Note: the PDK is modified. The flow below ran on IHP SG13G2 with a modified .lib file, in which the cells' delays, pin capacitances and power were randomly rescaled. The results are therefore not those of the original IHP SG13G2. The other PDK files (.lef, .gds, wire RC) are unchanged.

[config.mk]
export PLATFORM = ihp-sg13g2
export DESIGN_NAME = uart_rx_framer
export DESIGN_NICKNAME = d
export VERILOG_FILES = /design/src/rtl/uart_rx_framer.sv
export SDC_FILE = /design/constraint.sdc
export NUM_CORES = 1
export LEC_CHECK = 0
export BUFFER_PORTS_ARGS = -buffer_cell sg13g2_buf_2
export CAP_MARGIN = 20
export CELL_PAD_IN_SITES_DETAIL_PLACEMENT = 1
export CELL_PAD_IN_SITES_GLOBAL_PLACEMENT = 1
export CORE_UTILIZATION = 40
export CTS_CLUSTER_SIZE = 5
export DETAILED_ROUTE_END_ITERATION = 6
export LIB_FILES = /design/modified/sg13g2_stdcell_typ_1p20V_25C.lib
export PLACE_DENSITY_LB_ADDON = 0.1
export SYNTH_ARGS = -nofsm -noshare
export SYNTH_HDL_FRONTEND = slang
export SYNTH_SLANG_ARGS = --single-unit
[constraint.sdc]
create_clock -name clk -period 1.9 [get_ports clk]
set_input_delay 0.57 -clock clk [delete_from_list [all_inputs] [get_ports clk]]
set_output_delay 0.57 -clock clk [all_outputs]
set_load 0.02 [all_outputs]
[src/rtl/uart_rx_framer.sv]
// rtl/uart_rx_framer.sv - UART receive framer: start/data/stop sequencing on external mid-bit ticks
module uart_rx_framer #(
    parameter int DATA_BITS = 8
) (
    input  logic                 clk,
    input  logic                 rst_n,
    input  logic                 rx,
    input  logic                 center_tick,
    output logic                 phase_arm,
    output logic [DATA_BITS-1:0] data,
    output logic                 data_valid,
    input  logic                 data_ready,
    output logic                 frame_err,
    output logic                 overrun_err,
    output logic                 busy
);

    localparam int CW = $clog2(DATA_BITS + 1);

    typedef enum logic [1:0] {
        IDLE,
        START,
        DATA,
        STOP
    } state_t;

    state_t               state;
    logic                 rx_meta;
    logic                 rx_s;
    logic                 rx_d;
    logic                 fall;
    logic [DATA_BITS-1:0] shift_reg;
    logic [CW-1:0]        bit_cnt;

    // Line idles high, so the synchronizer resets to 1 to avoid a fake start edge.
    always_ff @(posedge clk or negedge rst_n) begin
        if (!rst_n) begin
            rx_meta <= 1'b1;
            rx_s    <= 1'b1;
            rx_d    <= 1'b1;
        end else begin
            rx_meta <= rx;
            rx_s    <= rx_meta;
            rx_d    <= rx_s;
        end
    end

    assign fall = rx_d & ~rx_s;

    always_ff @(posedge clk or negedge rst_n) begin
        if (!rst_n) begin
            state       <= IDLE;
            shift_reg   <= '0;
            bit_cnt     <= '0;
            data        <= '0;
            data_valid  <= 1'b0;
            phase_arm   <= 1'b0;
            frame_err   <= 1'b0;
            overrun_err <= 1'b0;
            busy        <= 1'b0;
        end else begin
            phase_arm   <= 1'b0;
            frame_err   <= 1'b0;
            overrun_err <= 1'b0;
            if (data_valid && data_ready)
                data_valid <= 1'b0;

            case (state)
                IDLE: begin
                    if (fall) begin
                        phase_arm <= 1'b1;
                        state     <= START;
                        busy      <= 1'b1;
                    end
                end
                START: begin
                    if (center_tick) begin
                        if (!rx_s) begin
                            state   <= DATA;
                            bit_cnt <= '0;
                        end else begin
                            state <= IDLE;
                            busy  <= 1'b0;
                        end
                    end
                end
                DATA: begin
                    if (center_tick) begin
                        shift_reg <= {rx_s, shift_reg[DATA_BITS-1:1]};
                        bit_cnt   <= bit_cnt + CW'(1);
                        if (bit_cnt == CW'(DATA_BITS - 1))
                            state <= STOP;
                    end
                end
                STOP: begin
                    if (center_tick) begin
                        state <= IDLE;
                        busy  <= 1'b0;
                        if (!rx_s) begin
                            frame_err <= 1'b1;
                        end else if (!data_valid || data_ready) begin
                            // A same-edge consume frees the buffer, so the new byte wins.
                            data       <= shift_reg;
                            data_valid <= 1'b1;
                        end else begin
                            overrun_err <= 1'b1;
                        end
                    end
                end
                default: begin
                    state <= IDLE;
                    busy  <= 1'b0;
                end
            endcase
        end
    end

endmodule
[ihp-sg13g2_excerpts/config.mk]
# Some lines of ihp-sg13g2/config.mk
# The design's config.mk overrides what is set with ?=.
export DONT_USE_CELLS += \
sg13g2_lgcp_1 \
sg13g2_sighold \
sg13g2_slgcp_1 \
sg13g2_dfrbp_2
export CORE_MARGIN ?= 17.5
export PLACE_DENSITY ?= 0.65
export MIN_ROUTING_LAYER    ?= Metal2
export MAX_ROUTING_LAYER    ?= Metal5
[ihp-sg13g2_excerpts/tech.lef]
# Some lines of ihp-sg13g2/lef/sg13g2_tech.lef
LAYER Metal1
  TYPE ROUTING ;
  DIRECTION HORIZONTAL ;
  PITCH 0.42 ;
  WIDTH 0.16 ;
END Metal1
LAYER Metal2
  TYPE ROUTING ;
  DIRECTION VERTICAL ;
  PITCH 0.48 ;
  WIDTH 0.20 ;
END Metal2
LAYER Metal3
  TYPE ROUTING ;
  DIRECTION HORIZONTAL ;
  PITCH 0.42 ;
  WIDTH 0.20 ;
END Metal3
LAYER Metal4
  TYPE ROUTING ;
  DIRECTION VERTICAL ;
  PITCH 0.48 ;
  WIDTH 0.20 ;
END Metal4
LAYER Metal5
  TYPE ROUTING ;
  DIRECTION HORIZONTAL ;
  PITCH 0.42 ;
  WIDTH 0.20 ;
END Metal5
# Some lines of ihp-sg13g2/lef/sg13g2_stdcell.lef
SITE CoreSite
  CLASS CORE ;
  SIZE 0.48 BY 3.78 ;
END CoreSite
[ihp-sg13g2_excerpts/setRC.tcl]
# Some lines of ihp-sg13g2/setRC.tcl
# Resistance in kohm and capacitance in pF, per um of wire. Final timing uses extracted values instead.
set_layer_rc -layer Metal2 -resistance 2.53519E-03 -capacitance 1.69121E-04
set_layer_rc -layer Metal3 -resistance 1.54329E-03 -capacitance 1.82832E-04
set_layer_rc -layer Metal4 -resistance 6.31424E-04 -capacitance 1.66454E-04
set_layer_rc -layer Metal5 -resistance 6.84051E-04 -capacitance 8.57431E-05
set_wire_rc -signal -resistance 2.07259E-03 -capacitance 1.73072E-04
set_wire_rc -clock -resistance 2.48603E-03 -capacitance 1.44812E-04
[ihp-sg13g2_excerpts/modified/cells.lib]
/* modified .lib: these are not the original PDK's values */
/* An excerpt, not the whole library; the values are the modified ones that the flow read. Cells:
   for some kinds of gate, the type with the most instances after synthesis of the first run. It
   also covers part of the worst setup path after layout of the first run. Delay tables are given
   for some arcs of that path, cut to the rows and columns near its slews and loads. Where several
   tables fit an arc's edges, the slowest sets its delay; tables that set no delay on this path are
   left out. Further tables are examples, with their first few index points only. Everything else is
   left out. */
/* /design/modified/sg13g2_stdcell_typ_1p20V_25C.lib (modified) */
library (sg13g2_stdcell_typ_1p20V_25C) {
  delay_model : table_lookup;
  capacitive_load_unit (1,pf);
  leakage_power_unit : "1pW";
  time_unit : "1ns";
  voltage_unit : "1V";
  nom_voltage : 1.2;
  power_lut_template (POWER_7x7ds1) {
    variable_1 : input_transition_time;
    variable_2 : total_output_net_capacitance;
  }
  lu_table_template (TIMING_DELAY_7x7ds1) {
    variable_1 : input_net_transition;
    variable_2 : total_output_net_capacitance;
  }
  power_lut_template (passive_POWER_7x1ds1) {
    variable_1 : input_transition_time;
  }
  cell (sg13g2_a22oi_1) {
    area : 10.8486;
    cell_leakage_power : 120.813;
    pin (Y) {
      direction : "output";
      function : "!((A1*A2)+(B1*B2))";
      timing () {
        related_pin : "A1";
        timing_sense : negative_unate;
        timing_type : combinational;
        cell_rise (TIMING_DELAY_7x7ds1) {
          index_1 ("0.0186, 0.0966, 0.174");
          index_2 ("0.001, 0.0234, 0.039");
          values ( \
            "0.089765, 0.308013, 0.45773", \
            "0.136166, 0.363301, 0.513637", \
            "0.16376, 0.409321, 0.561002" \
          );
        }
      }
    }
    pin (A1) {
      direction : "input";
      capacitance : 0.00431402;
      rise_capacitance : 0.00428199;
      fall_capacitance : 0.00434604;
    }
    pin (A2) {
      direction : "input";
      capacitance : 0.00430301;
      rise_capacitance : 0.00437441;
      fall_capacitance : 0.00423162;
    }
    pin (B1) {
      direction : "input";
      capacitance : 0.00422264;
      rise_capacitance : 0.00441332;
      fall_capacitance : 0.00403197;
    }
    pin (B2) {
      direction : "input";
      capacitance : 0.00419139;
      rise_capacitance : 0.00427952;
      fall_capacitance : 0.00410328;
    }
  }
  cell (sg13g2_and2_1) {
    area : 9.072;
    cell_leakage_power : 72.9333;
    pin (X) {
      direction : "output";
      function : "(A*B)";
      timing () {
        related_pin : "B";
        timing_sense : positive_unate;
        timing_type : combinational;
        cell_rise (TIMING_DELAY_7x7ds1) {
          index_1 ("0.0186, 0.0966");
          index_2 ("0.001, 0.0234");
          values ( \
            "0.131099, 0.258458", \
            "0.188297, 0.317116" \
          );
        }
      }
    }
    pin (A) {
      direction : "input";
      capacitance : 0.00302565;
      rise_capacitance : 0.0030278;
      fall_capacitance : 0.00302348;
    }
    pin (B) {
      direction : "input";
      capacitance : 0.00301798;
      rise_capacitance : 0.0030815;
      fall_capacitance : 0.00295446;
    }
  }
  cell (sg13g2_and4_1) {
    area : 14.5152;
    pin (X) {
      direction : "output";
      function : "(A*B*C*D)";
      timing () {
        related_pin : "D";
        timing_sense : positive_unate;
        timing_type : combinational;
        cell_rise (TIMING_DELAY_7x7ds1) {
          index_1 ("0.0966, 0.174");
          index_2 ("0.001, 0.0234");
          values ( \
            "0.310095, 0.464069", \
            "0.348072, 0.503981" \
          );
        }
      }
    }
    pin (A) {
      direction : "input";
      capacitance : 0.00282003;
      rise_capacitance : 0.00280412;
      fall_capacitance : 0.00283594;
    }
    pin (B) {
      direction : "input";
      capacitance : 0.00296999;
      rise_capacitance : 0.00301101;
      fall_capacitance : 0.00292896;
    }
    pin (C) {
      direction : "input";
      capacitance : 0.00296452;
      rise_capacitance : 0.00301661;
      fall_capacitance : 0.00291242;
    }
    pin (D) {
      direction : "input";
      capacitance : 0.00297399;
      rise_capacitance : 0.00303732;
      fall_capacitance : 0.00291064;
    }
  }
  cell (sg13g2_buf_16) {
    area : 45.36;
    cell_leakage_power : 1136.02;
    pin (X) {
      direction : "output";
      function : "A";
      internal_power () {
        related_pin : "A";
        rise_power (POWER_7x7ds1) {
          index_1 ("0.0186, 0.0966");
          index_2 ("0.001, 0.3744");
          values ( \
            "0.0732475, 0.0815123", \
            "0.0720957, 0.0778322" \
          );
        }
      }
    }
    pin (A) {
      direction : "input";
      capacitance : 0.0155154;
      rise_capacitance : 0.0157756;
      fall_capacitance : 0.0152552;
    }
  }
  cell (sg13g2_buf_2) {
    area : 9.072;
    pin (X) {
      direction : "output";
      function : "A";
      timing () {
        related_pin : "A";
        timing_sense : positive_unate;
        timing_type : combinational;
        cell_rise (TIMING_DELAY_7x7ds1) {
          index_1 ("0.0186, 0.0966");
          index_2 ("0.001, 0.0468, 0.078");
          values ( \
            "0.0751315, 0.169111, 0.227756", \
            "0.125301, 0.220729, 0.27931" \
          );
        }
      }
    }
    pin (A) {
      direction : "input";
      capacitance : 0.00238353;
      rise_capacitance : 0.00242333;
      fall_capacitance : 0.00234372;
    }
  }
  cell (sg13g2_buf_8) {
    area : 23.5872;
    pin (X) {
      direction : "output";
      function : "A";
      timing () {
        related_pin : "A";
        timing_sense : positive_unate;
        timing_type : combinational;
        cell_rise (TIMING_DELAY_7x7ds1) {
          index_1 ("0.0186, 0.0966, 0.174, 0.3294");
          index_2 ("0.001, 0.1872");
          values ( \
            "0.0748663, 0.172473", \
            "0.125529, 0.224711", \
            "0.15849, 0.260303", \
            "0.206151, 0.313945" \
          );
        }
      }
    }
    pin (A) {
      direction : "input";
      capacitance : 0.00779486;
      rise_capacitance : 0.00792505;
      fall_capacitance : 0.00766468;
    }
  }
  cell (sg13g2_dfrbpq_1) {
    area : 48.9888;
    cell_leakage_power : 474.78;
    pin (Q) {
      direction : "output";
      function : "IQ";
      timing () {
        related_pin : "CLK";
        timing_sense : non_unate;
        timing_type : rising_edge;
        cell_rise (TIMING_DELAY_7x7ds1) {
          index_1 ("0.0186, 0.0966");
          index_2 ("0.001, 0.0234, 0.039");
          values ( \
            "0.253225, 0.358921, 0.429093", \
            "0.31409, 0.420717, 0.491077" \
          );
        }
      }
    }
    pin (CLK) {
      direction : "input";
      capacitance : 0.00315744;
      rise_capacitance : 0.00338506;
      fall_capacitance : 0.00289187;
      internal_power () {
        rise_power (passive_POWER_7x1ds1) {
          index_1 ("0.0186, 0.0966");
          values ( \
            "0.012041, 0.0116199" \
          );
        }
      }
    }
    pin (D) {
      direction : "input";
      capacitance : 0.00161837;
      rise_capacitance : 0.00160686;
      fall_capacitance : 0.00162988;
    }
    pin (RESET_B) {
      direction : "input";
      capacitance : 0.00579879;
      rise_capacitance : 0.00581011;
      fall_capacitance : 0.00578935;
    }
    ff (IQ,IQN) {
      clear : "RESET_B'";
      clocked_on : "CLK";
      next_state : "D";
    }
  }
  cell (sg13g2_inv_1) {
    area : 5.4432;
    cell_leakage_power : 45.9923;
    pin (Y) {
      direction : "output";
      function : "!(A)";
      timing () {
        related_pin : "A";
        timing_sense : negative_unate;
        timing_type : combinational;
        cell_rise (TIMING_DELAY_7x7ds1) {
          index_1 ("0.0186, 0.0966");
          index_2 ("0.001, 0.0234");
          values ( \
            "0.0261172, 0.107819", \
            "0.0505884, 0.161771" \
          );
        }
      }
    }
    pin (A) {
      direction : "input";
      capacitance : 0.00326889;
      rise_capacitance : 0.00332789;
      fall_capacitance : 0.00320991;
    }
  }
  cell (sg13g2_mux2_1) {
    area : 18.144;
    cell_leakage_power : 130.56;
    pin (X) {
      direction : "output";
      function : "(!S*A0)+(S*A1)";
      timing () {
        related_pin : "S";
        timing_sense : negative_unate;
        timing_type : combinational;
        when : "(A0 * !A1)";
        cell_fall (TIMING_DELAY_7x7ds1) {
          index_1 ("0.0186, 0.0966");
          index_2 ("0.001, 0.0234, 0.039");
          values ( \
            "0.212069, 0.313167, 0.368441", \
            "0.263148, 0.364135, 0.419596" \
          );
        }
      }
      internal_power () {
        related_pin : "S";
        rise_power (POWER_7x7ds1) {
          index_1 ("0.0186, 0.0966, 0.174");
          index_2 ("0.001, 0.0234, 0.039");
          values ( \
            "0.00644451, 0.00671473, 0.00673426", \
            "0.00637966, 0.00663618, 0.00667764", \
            "0.0063575, 0.00656376, 0.00660749" \
          );
        }
      }
    }
    pin (A0) {
      direction : "input";
      capacitance : 0.00275274;
      rise_capacitance : 0.00279478;
      fall_capacitance : 0.0027107;
    }
    pin (A1) {
      direction : "input";
      capacitance : 0.00285576;
      rise_capacitance : 0.00289763;
      fall_capacitance : 0.0028139;
    }
    pin (S) {
      direction : "input";
      capacitance : 0.00499981;
      rise_capacitance : 0.00504562;
      fall_capacitance : 0.00495399;
    }
  }
  cell (sg13g2_nand2_1) {
    area : 7.2576;
    cell_leakage_power : 44.6851;
    pin (Y) {
      direction : "output";
      function : "!(A*B)";
      timing () {
        related_pin : "A";
        timing_sense : negative_unate;
        timing_type : combinational;
        cell_rise (TIMING_DELAY_7x7ds1) {
          index_1 ("0.0186, 0.0966, 0.174");
          index_2 ("0.001, 0.0234");
          values ( \
            "0.0418011, 0.159823", \
            "0.0804183, 0.238304", \
            "0.0996899, 0.300487" \
          );
        }
      }
    }
    pin (A) {
      direction : "input";
      capacitance : 0.00389601;
      rise_capacitance : 0.00395231;
      fall_capacitance : 0.0038397;
    }
    pin (B) {
      direction : "input";
      capacitance : 0.00402046;
      rise_capacitance : 0.00417964;
      fall_capacitance : 0.00386127;
    }
  }
  cell (sg13g2_nor2_1) {
    area : 7.2576;
    cell_leakage_power : 75.4604;
    pin (Y) {
      direction : "output";
      function : "!(A+B)";
      timing () {
        related_pin : "A";
        timing_sense : negative_unate;
        timing_type : combinational;
        cell_rise (TIMING_DELAY_7x7ds1) {
          index_1 ("0.0186, 0.0966, 0.174");
          index_2 ("0.001, 0.0234");
          values ( \
            "0.0633413, 0.261105", \
            "0.099072, 0.3081", \
            "0.118487, 0.349106" \
          );
        }
      }
    }
    pin (A) {
      direction : "input";
      capacitance : 0.00331434;
      rise_capacitance : 0.00328328;
      fall_capacitance : 0.00334541;
    }
    pin (B) {
      direction : "input";
      capacitance : 0.00318178;
      rise_capacitance : 0.00326212;
      fall_capacitance : 0.00310142;
    }
  }
  cell (sg13g2_o21ai_1) {
    area : 9.072;
    cell_leakage_power : 119.042;
    pin (Y) {
      direction : "output";
      function : "!((A1+A2)*B1)";
      timing () {
        related_pin : "A1";
        timing_sense : negative_unate;
        timing_type : combinational;
        cell_rise (TIMING_DELAY_7x7ds1) {
          index_1 ("0.0186, 0.0966");
          index_2 ("0.001, 0.0234");
          values ( \
            "0.0715204, 0.239281", \
            "0.102023, 0.273954" \
          );
        }
      }
    }
    pin (A1) {
      direction : "input";
      capacitance : 0.00407958;
      rise_capacitance : 0.00419166;
      fall_capacitance : 0.00396749;
    }
    pin (A2) {
      direction : "input";
      capacitance : 0.00404213;
      rise_capacitance : 0.00426832;
      fall_capacitance : 0.00381593;
    }
    pin (B1) {
      direction : "input";
      capacitance : 0.00388365;
      rise_capacitance : 0.00399254;
      fall_capacitance : 0.00377476;
    }
  }
  cell (sg13g2_or4_1) {
    area : 14.5152;
    cell_leakage_power : 80.6709;
    pin (X) {
      direction : "output";
      function : "(A+B+C+D)";
      timing () {
        related_pin : "A";
        timing_sense : positive_unate;
        timing_type : combinational;
        cell_rise (TIMING_DELAY_7x7ds1) {
          index_1 ("0.0186, 0.0966, 0.174");
          index_2 ("0.001, 0.0234, 0.039");
          values ( \
            "0.0709275, 0.144051, 0.190445", \
            "0.116162, 0.189124, 0.235534", \
            "0.147419, 0.221678, 0.267919" \
          );
        }
      }
    }
    pin (A) {
      direction : "input";
      capacitance : 0.00287251;
      rise_capacitance : 0.00288713;
      fall_capacitance : 0.00285789;
    }
    pin (B) {
      direction : "input";
      capacitance : 0.00277184;
      rise_capacitance : 0.0028108;
      fall_capacitance : 0.00273289;
    }
    pin (C) {
      direction : "input";
      capacitance : 0.00273547;
      rise_capacitance : 0.00279206;
      fall_capacitance : 0.0026789;
    }
    pin (D) {
      direction : "input";
      capacitance : 0.00264434;
      rise_capacitance : 0.00276009;
      fall_capacitance : 0.00252859;
    }
  }
  cell (sg13g2_xnor2_1) {
    area : 14.5152;
    cell_leakage_power : 114.913;
    pin (Y) {
      direction : "output";
      function : "!(A^B)";
      timing () {
        related_pin : "A";
        timing_sense : non_unate;
        timing_type : combinational;
        cell_rise (TIMING_DELAY_7x7ds1) {
          index_1 ("0.0186, 0.0966, 0.174");
          index_2 ("0.001, 0.0234");
          values ( \
            "0.0815942, 0.279622", \
            "0.122907, 0.327875", \
            "0.148571, 0.369551" \
          );
        }
      }
    }
    pin (A) {
      direction : "input";
      capacitance : 0.00528448;
      rise_capacitance : 0.00531568;
      fall_capacitance : 0.00525328;
    }
    pin (B) {
      direction : "input";
      capacitance : 0.00478301;
      rise_capacitance : 0.00480303;
      fall_capacitance : 0.00476299;
    }
  }
}
# results with the modified .lib
# --- Word-level counts from Yosys, hierarchy flattened ---
# Index checks and enable logic that the tools add are counted.
classes:
  n_addsub: 1
  eq_ne: 11
  mux: 30
  bitwise: 2
  reduce_logical: 11
op_table:
  columns: ["operator", "count"]
  rows:
  - ["two-way mux 1 bit", 18]
  - ["inequality test 2 bit (second input constant)", 7]
  - ["two-way mux 2 bit", 6]
  - ["two-way mux 4 bit", 3]
  - ["AND reduction 5 bit", 2]
  - ["one-hot mux 2 bit (4 select lines)", 1]
  - ["one-hot mux 4 bit (2 select lines)", 1]
  - ["AND reduction 4 bit", 2]
  - ["adder 4 x 1 -> 4 bit (second input constant)", 1]
  - ["== test 2 bit (second input constant)", 2]
  - ["== test 4 x 3 -> 1 bit (second input constant)", 1]
  - ["one-hot mux 1 bit (3 select lines)", 1]
  - ["nonzero test 3 bit", 1]
  - ["== test 2 x 1 -> 1 bit (second input constant)", 1]
  - ["logical NOT 2 bit", 1]
  - ["AND reduction 2 bit", 1]
  - ["nonzero test 2 bit", 1]
  - ["bitwise AND 1 bit", 1]
  - ["logical AND 1 bit", 1]
  - ["logical NOT 1 bit", 1]
  - ["logical OR 1 bit", 1]
  - ["inverter 1 bit", 1]
totals:
  ff_bits: 30
  inputBits: 5
  wordCells: 67

# --- Depth between registers and ports, before layout ---
# Gate-level depths: netlist of the first run.
logic_depth:
  ltp_word: 6
  mapped_depth: 5
  ltp_nobuf: 3

# --- Worst setup path before layout of the first run ---
# Ideal clock, no wire load.
synth_path:
  kind: "input-to-reg"
  start: "in center_tick"
  end: "reg data[0]"
  arrival_time_ps: 1547
  setup_slack_ps: 144
  stages: 5
  path_buffers: 2
  path_cell_list: "buf_16 -> and2_1 -> and4_1 -> buf_8 -> mux2_1"
synth_via:
  elab_chain_len: 1
synth_lines:
  columns: ["item", "line_no", "text"]
  rows:
  - ["start, declared", "8", "input logic center_tick,"]
  - ["AND reduction 4 bit (no line)", null, null]
  - ["end signal, assigned", "103", "data <= shift_reg;"]
  - ["end, declared", "10", "output logic [DATA_BITS-1:0] data,"]
# Every way passes these cells.
# A chain may end at the register's enable or synchronous reset.

# --- Final worst setup path of the first run ---
# Same ends and word-level chain as after synthesis.

# --- Use of the excerpt's cells after synthesis of the first run ---
synth_cells_by_type:
  columns: ["lib_cell", "count", "total_area_um2"]
  rows:
  - ["dfrbpq_1", 30, 1469.7]
  - ["mux2_1", 16, 290.3]
  - ["nand2_1", 9, 65.3]
  - ["inv_1", 6, 32.7]
  - ["and2_1", 4, 36.3]
  - ["o21ai_1", 4, 36.3]
  - ["or4_1", 3, 43.5]
  - ["nor2_1", 3, 21.8]
  - ["buf_16", 2, 90.7]
  - ["buf_8", 2, 47.2]
  - ["a22oi_1", 2, 21.7]
  - ["and4_1", 1, 14.5]
  - ["xnor2_1", 1, 14.5]
  - ["types not in the excerpt (7)", 14, 137.9]
  - ["total", 97, 2322.4]

# --- Worst setup path after layout of the first run, arc by arc ---
# With extracted wires. A load is pins plus wire; the timer also models wire resistance, so a delay can differ from the table's value at that load.
layout_launch:
  kind: "input-to-reg"
  port_arrival_ns: 0.5700
layout_path_arcs:
  columns: ["lib_cell", "arc", "edges", "wire_delay_in_ns", "input_transition_ns", "output_load_pF", "cell_delay_ns"]
  rows:
  - ["buf_2", "A -> X", "rise -> rise", 0.0000, 0.0001, 0.0244, 0.1109]
  - ["and2_1", "B -> X", "rise -> rise", 0.0002, 0.0785, 0.0099, 0.2262]
  - ["and4_1", "D -> X", "rise -> rise", 0.0001, 0.0992, 0.0092, 0.3675]
  - ["buf_8", "A -> X", "rise -> rise", 0.0001, 0.1205, 0.0552, 0.1645]
  - ["mux2_1", "S -> X", "rise -> fall", 0.0008, 0.0576, 0.0038, 0.2501]
layout_capture:
  arrival_time_ns: 1.6904
  required_time_ns: 2.0004
  setup_slack_ns: 0.3099

# results with the modified .lib
==> metrics, run 1 <==
final hold viol count 0; vias per cell 5.86; DP Worst Slack 0.00306 ns; CTS H-Tree Depth 3; Mapped Cells 97; CTS Buffer Depth 2; Netlist cell types 20; Reg power frac 66.4%; Reg clk slew, reported paths 0.05 ns; Metal4 wire len 2 um; crit path launch type input port; drt total wl around 3.4 mm; post-route setup slack 0.310 ns; first-pass GRT wire length 5.70 mm; hold slack 0.336 ns; FF+latch count, synth 30; Metal2 wire length about 1.7 mm; vias in the first global route 900; count of final setup violators 0; Cell Area, Synth 2320 um^2; Skew-Pair Late Insertion Delay 0.30 ns; f_max 629 MHz; # fillers 355; Internal Pwr Total 1.57 mW; CTS tree done; n_taps 0; grt ovf 0; FF/Latch Area 1470 um^2; Antenna diodes 0; Die Ht 111 um; Max IR drop VDD 3210 uV; CTS-repair resized insts 0; CP Capture Type register; Worst Clk Skew 0.00888 ns; Worst Setup SP center_tick; Overall Power between 2 and 2.5 mW; CP Max Fanout 8; logic gate share of total power 17.4%; Crit-path slowest cell and4_1; largest net degree at the start of global routing 9; DRC 0; Total GRT Usage under 10%; Slew @ Worst Pin 0.327 ns; post-route clock period utilization 83.7%; synth-to-layout area growth 12.0%; most frequent cell after synthesis dfrbpq_1; ys flop type dfrbpq_1; area of the multi-input gates 682 um^2; total I/O pin count 18; Reg-to-Reg Start state[1]; Routed Metal3 length 1.67 mm; # hold bufs at CTS 0; Clk network pwr share 16.2%; Inst Count DP around 120; total setup buffers inserted after CTS 0; Sw Pwr 0.447 mW; top cell type by total area after synthesis dfrbpq_1; status complete, no violations; Syn. warnings 1; Mapped Nets 102; final slew viol count 0; worst hold path startpoint rx_meta; Switching Fraction 22.2%; Hold Path Class register to register; Critical Path RT 2.00 ns; share of cells above drive strength 1 roughly 23%; CTS sink count 30; routability cong. 0.488; CP arrival roughly 1.7 ns; syn avg cell area approximately 24 um^2; top cells by instance count after synthesis dfrbpq_1 (30), mux2_1 (16), nand2_1 (9), inv_1 (6), nand3_1 (6); DP HPWL 2.50 mm; First-pass DRT Iterations 4; Row Count 19; top cells by area, synth dfrbpq_1 (63%), mux2_1 (13%), buf_16 (3.9%); via count 780; DRT iter0 DRCs 15; Core Footprint 5450 um^2; antenna viol nets, final 0; Horiz. Die Dim 111 um; TritonCTS Buffers 9; RSZ-0062 raised after global routing false; Crit Path Category input port to register; setup TNS 0 ns; power per standard cell area 776 nW/um^2; Initial Util 42.6%; non-filler cells, final 133; Max-slew headroom around 87%; die area 12400 um^2; port bufs 17; highest metal used Metal4; initial antenna violation count 0; Pleak around 120 nW; Max-cap violations 0; final period demand of the worst path approximately 1.6 ns; max-fanout violation count 0; nets@finish between 100 and 150; largest stage delay on the critical path 0.37 ns; critical-path cell list buf_2 > and2_1 > and4_1 > buf_8 > mux2_1; Synth top area share 63.3%; DR WL/cell 25.4 um; sequential area share after synthesis 63.3%; root buffer cell buf_4
==> cell families (layout without fill, tap and decap cells) <==
kind of cell / after synthesis / count (layout) / synth area share [%]
and+or+nand+nor: 31 / 31 / 12.3
buffers and inverters: 10 / 46 / 7.34
AOI/OAI and AO/OA: 9 / 9 / 3.90
xor gates and xnor gates: 1 / 1 / 0.625
DFF: 30 / 30 / 63.3
muxes: 16 / 16 / 12.5
==> placed cells by master, fill, tap and decap left out <==
master	instances
buf_1	9
or4_1	3
buf_2	18
and4_1	1
nor2_1	3
nand2b_1	1
o21ai_1	4
and2_1	4
buf_4	9
nor2_2	1
nand3_1	6
nand2_1	9
a21oi_1	2
mux2_1	16
buf_8	2
a22oi_1	2
dfrbpq_1	30
nor2b_1	2
nand3b_1	1
a221oi_1	1
inv_1	8
xnor2_1	1
==> per-stage QoR <==
| step | util [%] | area [um^2] |
|---|---|---|
| 4_1_cts | 47.8 | 2600 |
| 3_5_place_dp | 45.2 | 2460 |
| 2_1_floorplan | - | 2320 |
| 6_report | 47.8 | 2600 |
| 3_3_place_gp | 45.2 | 2460 |
| 5_1_grt | 47.8 | 2600 |
==> routing by layer <==
| layer | vias to the layer above | GRT usage, % |
|---|---|---|
| Metal5 | - | 0 |
| Metal2 | 342 | 10.4 |
| Metal4 | 0 | 0 |
| Metal3 | 2 | 7.74 |
| Metal1 | 436 | - |
==> worst max-delay path: cells and delay by family <==
kind | cells | cell delay [ns]
buffers and inverters | 2 | 0.27
muxes | 1 | 0.25
and+or+nand+nor | 2 | 0.60
==> path summary, 6_finish.rpt <==
check                      slack [ns]           end  cells past startpoint
max reg2reg                      0.33       data[0]                      4
min                              0.34          rx_s                      0
max                              0.31       data[0]                      5
min reg2reg                      0.34          rx_s                      0
min in group asynchronous        0.62       rx_meta                      1
max in group asynchronous        0.80  shift_reg[3]                      2
==> final cells by class <==
cell class,instances,area share (%)
sequential,30,56.5
multi-input combinational,57,26.2
timing repair buffer,29,10.6
clock buffer,9,5.02
inverter,6,1.26
clock inverter,2,0.418
==> power by group through the flow <==
| stage | registers, mW | logic [mW] | clock network (mW) |
|---|---|---|---|
| 2_1_floorplan | 1.36 | 0.262 | 0 |
| 3_3_place_gp | 1.35 | 0.349 | 0 |
| 3_5_place_dp | 1.36 | 0.358 | 0 |
| 4_1_cts | 1.34 | 0.362 | 0.339 |
| 5_1_grt | 1.36 | 0.399 | 0.370 |
| 6_report | 1.34 | 0.352 | 0.327 |
No activity file was read; power rests on OpenSTA's default activity.
==> run 2, diff against run 1 <==
- ABC_AREA: unset -> 1
- clock period: 1.9 -> 1.55 ns (I/O delays scaled with it)
# results with the modified .lib
==> run 2 against run 1 <==
Net effect:
- sequential share of layout area fell by 2.2 points
- count of clock-buffer cells in the layout unchanged
- register-to-register slack got worse by 0.18 ns
- largest cell class unchanged
- non-clock buffer count increased by 6
- highest routed layer unchanged
- area after synthesis down 1.2%
- clock skew shrank 0.0059 ns
- utilization rose by 2.4 points
- sequential power rose by 21%
- hold slack got worse by 0.0030 ns
- first-iteration DRC count grew to 3.1 times the previous value
==> metrics, run 2 <==
status complete, no violations (unchanged); non-filler cells, final 166 (was 133); design area 2720 um^2 (was 2600 um^2); Initial Util 42.4% (was 42.6%); synth-to-layout area growth 18.4% (was 12.0%); Max-slew headroom 86.5% (was 87.0%); post-route clock period utilization 90.5%; sequential area share after synthesis 64.1% (was 63.3%); Syn. warnings 1 (unchanged); DP HPWL 2.90 mm (was 2.50 mm); setup TNS 0 ns (unchanged); top cells by area, synth dfrbpq_1 (64%), o21ai_1 (12%), nand2_1 (5.7%) (was dfrbpq_1 (63%), mux2_1 (13%), buf_16 (3.9%)); Hold Path Class register to register (unchanged); most frequent cells in the layout o21ai_1 (30), dfrbpq_1 (28), buf_2 (22), inv_1 (21), nand2_1 (18) (was dfrbpq_1 (30), buf_2 (18), mux2_1 (16)); RSZ-0062 raised after global routing false (unchanged); via count 895 (was 780); n_taps 0 (unchanged); final slew viol count 0 (unchanged); cell mode on critical path nor2_1; Crit-path slowest cell dfrbpq_1 (was and4_1); CTS Buffer Depth 2 (unchanged); DRC 0 (unchanged); CTS sink count 30 (unchanged); Worst Clk Skew 0.00294 ns (was 0.00888 ns); max-fanout violation count 0 (unchanged); Die Ht 111 um (about the same); DP Area 2540 um^2 (was 2460 um^2); CP Max Fanout 4 (was 8); # fillers 368 (was 355); port bufs 17 (unchanged); antenna viol nets, final 0 (unchanged); drt total wl 3.69 mm (was 3.38 mm); family with the most delay on the worst path simple AND/OR/NAND/NOR gates (unchanged); # hold bufs at CTS 0 (unchanged); Crit Path Category register to register (was input port to register); DRT iter0 DRCs 46 (was 15); top cell type by total area after synthesis dfrbpq_1 (unchanged); share of cells above drive strength 1 30.1% (was 22.6%); DR WL/cell 22.2 um (was 25.4 um); first-pass GRT wire length 5.86 mm (was 5.70 mm); routability cong. 0.456 (was 0.488); count of final setup violators 0 (unchanged); final period demand of the worst path 1.40 ns; Horiz. Die Dim 111 um (about the same); final hold viol count 0 (unchanged); Skew-Pair Late Insertion Delay 0.30 ns (about the same); Inst Count DP 154 (was 122); CP Capture Type register (unchanged); Antenna diodes 0 (unchanged); Synth top area share 64.1% (was 63.3%); CP arrival 1.49 ns (was 1.69 ns); FF+latch count, synth 30 (unchanged); Mapped Nets 129 (was 102); grt ovf 0 (unchanged); Cell Area, Synth 2290 um^2 (was 2320 um^2); largest stage delay on the critical path 0.33 ns (was 0.37 ns); root buffer cell buf_4 (unchanged); Critical Path RT 1.64 ns (was 2.00 ns); crit path launch type register (was input port); Slew @ Worst Pin 0.338 ns (was 0.327 ns); area of the multi-input gates 624 um^2 (was 682 um^2); First-pass DRT Iterations 3 (was 4); FF/Latch Area 1470 um^2 (about the same); CTS tree done (unchanged); Row Count 19 (unchanged); power per standard cell area 964 nW/um^2 (was 776 nW/um^2); Max-cap violations 0 (unchanged); top cells by instance count after synthesis dfrbpq_1 (30), o21ai_1 (30), inv_1 (19), nand2_1 (18), nand2_2 (5) (was dfrbpq_1 (30), mux2_1 (16), nand2_1 (9), inv_1 (6), nand3_1 (6)); Reg clk slew, reported paths 0.05 ns (about the same); Max IR drop VDD 2810 uV (was 3210 uV); vias in the first global route 952 (was 900); Total GRT Usage 4.63% (was 4.46%); Overall Power 2.62 mW (was 2.02 mW); TritonCTS Buffers 9 (unchanged); hold slack 0.333 ns (was 0.336 ns); total I/O pin count 18 (unchanged); largest net degree at the start of global routing 9 (unchanged); Mapped Cells 124 (was 97); syn avg cell area 18.5 um^2 (was 23.9 um^2); nets@finish 171 (was 138); commonest non-fill, non-tap cell in the layout o21ai_1 (was dfrbpq_1); Buf+Inv Stages, Crit Path 2 (unchanged); ys flop type dfrbpq_1 (unchanged); die area 12300 um^2 (was 12400 um^2); f_max 713 MHz; initial antenna violation count 0 (unchanged); CTS H-Tree Depth 3 (unchanged); vias per cell 5.39 (was 5.86); Netlist cell types 17 (was 20); Pleak 110 nW (was 116 nW); Core Footprint 5410 um^2 (was 5450 um^2); critical-path cell list buf_2 > o21ai_1 > inv_1 > nand2_2 > nor2_2 > nor2_1 > nor2_1 (was buf_2 > and2_1 > and4_1 > buf_8 > mux2_1)
[run 2: worst paths after layout]
check                          from  slack [ns]  cells past startpoint            to
min in group asynchronous     rst_n        0.49                      1  shift_reg[6]
setup reg to reg           state[1]        0.15                      7    bit_cnt[1]
max in group asynchronous     rst_n        0.57                      2    bit_cnt[1]
hold reg to reg             rx_meta        0.33                      0          rx_s
hold / removal              rx_meta        0.33                      0          rx_s
setup / recovery           state[1]        0.15                      7    bit_cnt[1]
[run 2: cell type report]
class | instances | area share (%)
Sequential cell | 30 | 54.2
Multi-Input combinational cell | 69 | 23.0
Inverter | 21 | 4.34
Clock inverter | 2 | 0.401
Clock buffer | 9 | 4.81
Timing Repair Buffer | 35 | 13.2
[run 2: metrics by stage]
stage,setup slack [ns],util [%]
6_report,0.147,50.2
5_1_grt,0.0167,50.2
4_1_cts,0.0639,49.6
3_5_place_dp,-0.0934,47.0
3_3_place_gp,-0.0443,47.0
2_1_floorplan,0.113,-
[run 2: layer usage]
metal | track usage [%] | vias to the layer above | routed length [um] | share of wire, %
Metal2 | 12.0 | 384 | 2110 | 57
Metal5 | 0 | - | 0 | 0
Metal1 | - | 507 | - | -
Metal3 | 7.16 | 4 | 1560 | 42
Metal4 | 0 | 0 | 23 | 0.62
[run 2: kinds of logic (layout without fill, tap and decap cells)]
group | count (synthesis) | after routing | share of synthesized area, %
compound gates | 32 | 32 | 12.9
buf+inv | 25 | 67 | 8.86
flops | 30 | 30 | 64.1
simple gates | 37 | 37 | 14.2
[run 2: repair_timing]
action / in CTS / in global routing
gates resized for setup: 0 / 5
setup endpoints to repair: 0 / 4
setup buffers: 0 / 1
[run 2: power by group]
part | internal (mW) | switching (mW) | total, mW
combinational | 0.224 | 0.377 | 0.600
sequential | 1.52 | 0.0967 | 1.62
clock | 0.213 | 0.183 | 0.396
[run 2: worst reg2reg max path, stage delays in order, from the launching register on]
cell,delay (ns)
dfrbpq_1,0.33
buf_2,0.16
o21ai_1,0.10
inv_1,0.08
nand2_2,0.18
nor2_2,0.15
nor2_1,0.09
nor2_1,0.09
==> run 3, diff against run 2 <==
- ABC_AREA: 1 -> unset
# results with the modified .lib
==> run 3 against run 2 <==
Net effect:
- utilization is 0.78 points lower
- final cell count decreased by 14%
- count of clock-buffer cells in the layout stayed put
- routed wire length is 5.3% lower
- combinational power shrank 22%
- first-iteration DRC count down 20%
- non-clock buffer count increased by 4
- global-route usage is 0.13 points lower
- power is 4.2% lower
- critical path depth shrank 3
- largest power group unchanged
==> metrics, run 3 (synthesis gave the netlist of run 1 again) <==
status complete, no violations (unchanged); drt total wl 3.50 mm (was 3.69 mm); final slew viol count 0 (unchanged); CTS sink count 30 (unchanged); max-fanout violation count 0 (unchanged); crit path launch type register (unchanged); root buffer cell buf_4 (unchanged); count of final setup violators 0 (unchanged); first-pass GRT wire length 5.86 mm (unchanged); setup slack on the worst flop-to-flop path 0.11 ns (was 0.15 ns); hold slack 0.318 ns (was 0.333 ns); CP Depth 4 (was 7); Worst Clk Skew 0.00591 ns (was 0.00294 ns); antenna viol nets, final 0 (unchanged); DP Worst Slack -0.133 ns (was -0.0934 ns); Horiz. Die Dim 111 um (about the same); reg2reg path depth 4 (was 7); hold depth 2 (was 0); TritonCTS Buffers 9 (unchanged); CTS Buffer Depth 2 (unchanged); Row Count 19 (unchanged); Die Ht 111 um (about the same); grt ovf 0 (unchanged); nets@finish 148 (was 171); Routed Metal3 length 1.67 mm (was 1.56 mm); DP HPWL 2.59 mm (was 2.90 mm); share of cells above drive strength 1 25.9% (was 30.1%); CTS H-Tree Depth 3 (unchanged); DR WL/cell 24.4 um (was 22.2 um); largest net degree at the start of global routing 9 (unchanged); CP arrival 1.54 ns (was 1.49 ns); total I/O pin count 18 (unchanged); CP Max Fanout 8 (was 4); non-filler cells, final 143 (was 166); final period demand of the worst path 1.44 ns (was 1.40 ns); # fillers 347 (was 368); routability cong. 0.480 (was 0.456); Total GRT Usage 4.50% (was 4.63%); port bufs 17 (unchanged); via count 800 (was 895); RSZ-0062 raised after global routing false (unchanged); Max-cap violations 0 (unchanged); Inst Count DP 132 (was 154); Crit Path Category register to register (unchanged); Metal2 wire length 1.83 mm (was 2.11 mm); Hold Path Class input port to register (was register to register); Pleak 114 nW (was 110 nW); design area 2690 um^2 (was 2720 um^2); synth-to-layout area growth 15.9% (was 18.4%); post-route clock period utilization 93.1% (was 90.5%); CTS tree done (unchanged); critical-path cell list and2_1 > and4_1 > buf_8 > mux2_1 (was buf_2 > o21ai_1 > inv_1 > nand2_2 > nor2_2 > nor2_1 > nor2_1); largest stage delay on the critical path 0.34 ns (was 0.33 ns); Antenna diodes 0 (unchanged); Core Util, Final 49.4% (was 50.2%); Metal4 wire len 0 um (was 23 um); Overall Power 2.51 mW (was 2.62 mW); f_max 693 MHz (was 713 MHz); Buf+Inv Stages, Crit Path 1 (was 2); Critical Path RT 1.65 ns (was 1.64 ns); # hold bufs at CTS 0 (unchanged); vias per cell 5.59 (was 5.39); Max IR drop VDD 4160 uV (was 2810 uV); Skew-Pair Late Insertion Delay 0.30 ns (about the same); family with the most delay on the worst path simple AND/OR/NAND/NOR gates (unchanged); Max-slew headroom 91.3% (was 86.5%); DRC 0 (unchanged); Crit-path slowest cell dfrbpq_2 (was dfrbpq_1); setup TNS 0 ns (unchanged); power per standard cell area 932 nW/um^2 (was 964 nW/um^2); final hold viol count 0 (unchanged); Initial Util 42.6% (was 42.4%); DRT iter0 DRCs 37 (was 46); CP Capture Type register (unchanged); Slew @ Worst Pin 0.217 ns (was 0.338 ns); commonest non-fill, non-tap cell in the layout dfrbpq_1 (was o21ai_1); Core Footprint 5450 um^2 (was 5410 um^2); Reg clk slew, reported paths 0.05 ns (about the same); vias in the first global route 955 (was 952); die area 12400 um^2 (was 12300 um^2); n_taps 0 (unchanged); First-pass DRT Iterations 4 (was 3); post-route setup slack 0.107 ns (was 0.147 ns); DP Area 2540 um^2 (about the same); most frequent cells in the layout dfrbpq_1 (29), buf_2 (22), mux2_1 (16), buf_1 (15), buf_4 (9) (was o21ai_1 (30), dfrbpq_1 (28), buf_2 (22), inv_1 (21), nand2_1 (18)); initial antenna violation count 0 (unchanged)
run 3: where the power goes:
part | total (mW) | internal [mW] | switching [mW]
combinational | 0.466 | 0.212 | 0.255
clock | 0.403 | 0.214 | 0.189
sequential | 1.64 | 1.52 | 0.116
total | 2.51 | 1.95 | 0.560
run 3: worst reg2reg max path: cells and delay by family (launching register included):
kind          cells  stage delay, ns
simple gates      2            0.50
buf+inv           1            0.16
flops             1            0.34
mux               1            0.25
run 3: cell type report:
cell class / count / area (um^2) / area share [%]
Timing Repair Buffer: 39 / 356 / 13.2
Multi-Input combinational cell: 57 / 689 / 25.6
Clock inverter: 2 / 10.9 / 0.405
Inverter: 6 / 32.7 / 1.21
Clock buffer: 9 / 131 / 4.86
Sequential cell: 30 / 1470 / 54.7
run 3: timing repair:
| action | in CTS | in global routing |
|---|---|---|
| setup buffers | 0 | 0 |
| setup endpoints to repair | 0 | 17 |
| resized for setup | 0 | 3 |
run 3: worst paths after layout:
path	from	to
setup / recovery	state[1]	data[0]
hold / removal	rx	rx_meta
setup reg to reg	state[1]	data[0]
hold reg to reg	rx_meta	rx_s
max in group asynchronous	rst_n	frame_err
min in group asynchronous	rst_n	bit_cnt[2]
run 3: routing by layer:
layer	track usage (%)	part of all wire, %	vias up
Metal1	-	-	448
Metal2	10.8	52	352
Metal3	7.60	48	0
Metal4	0	0	0
Metal5	0	0	-
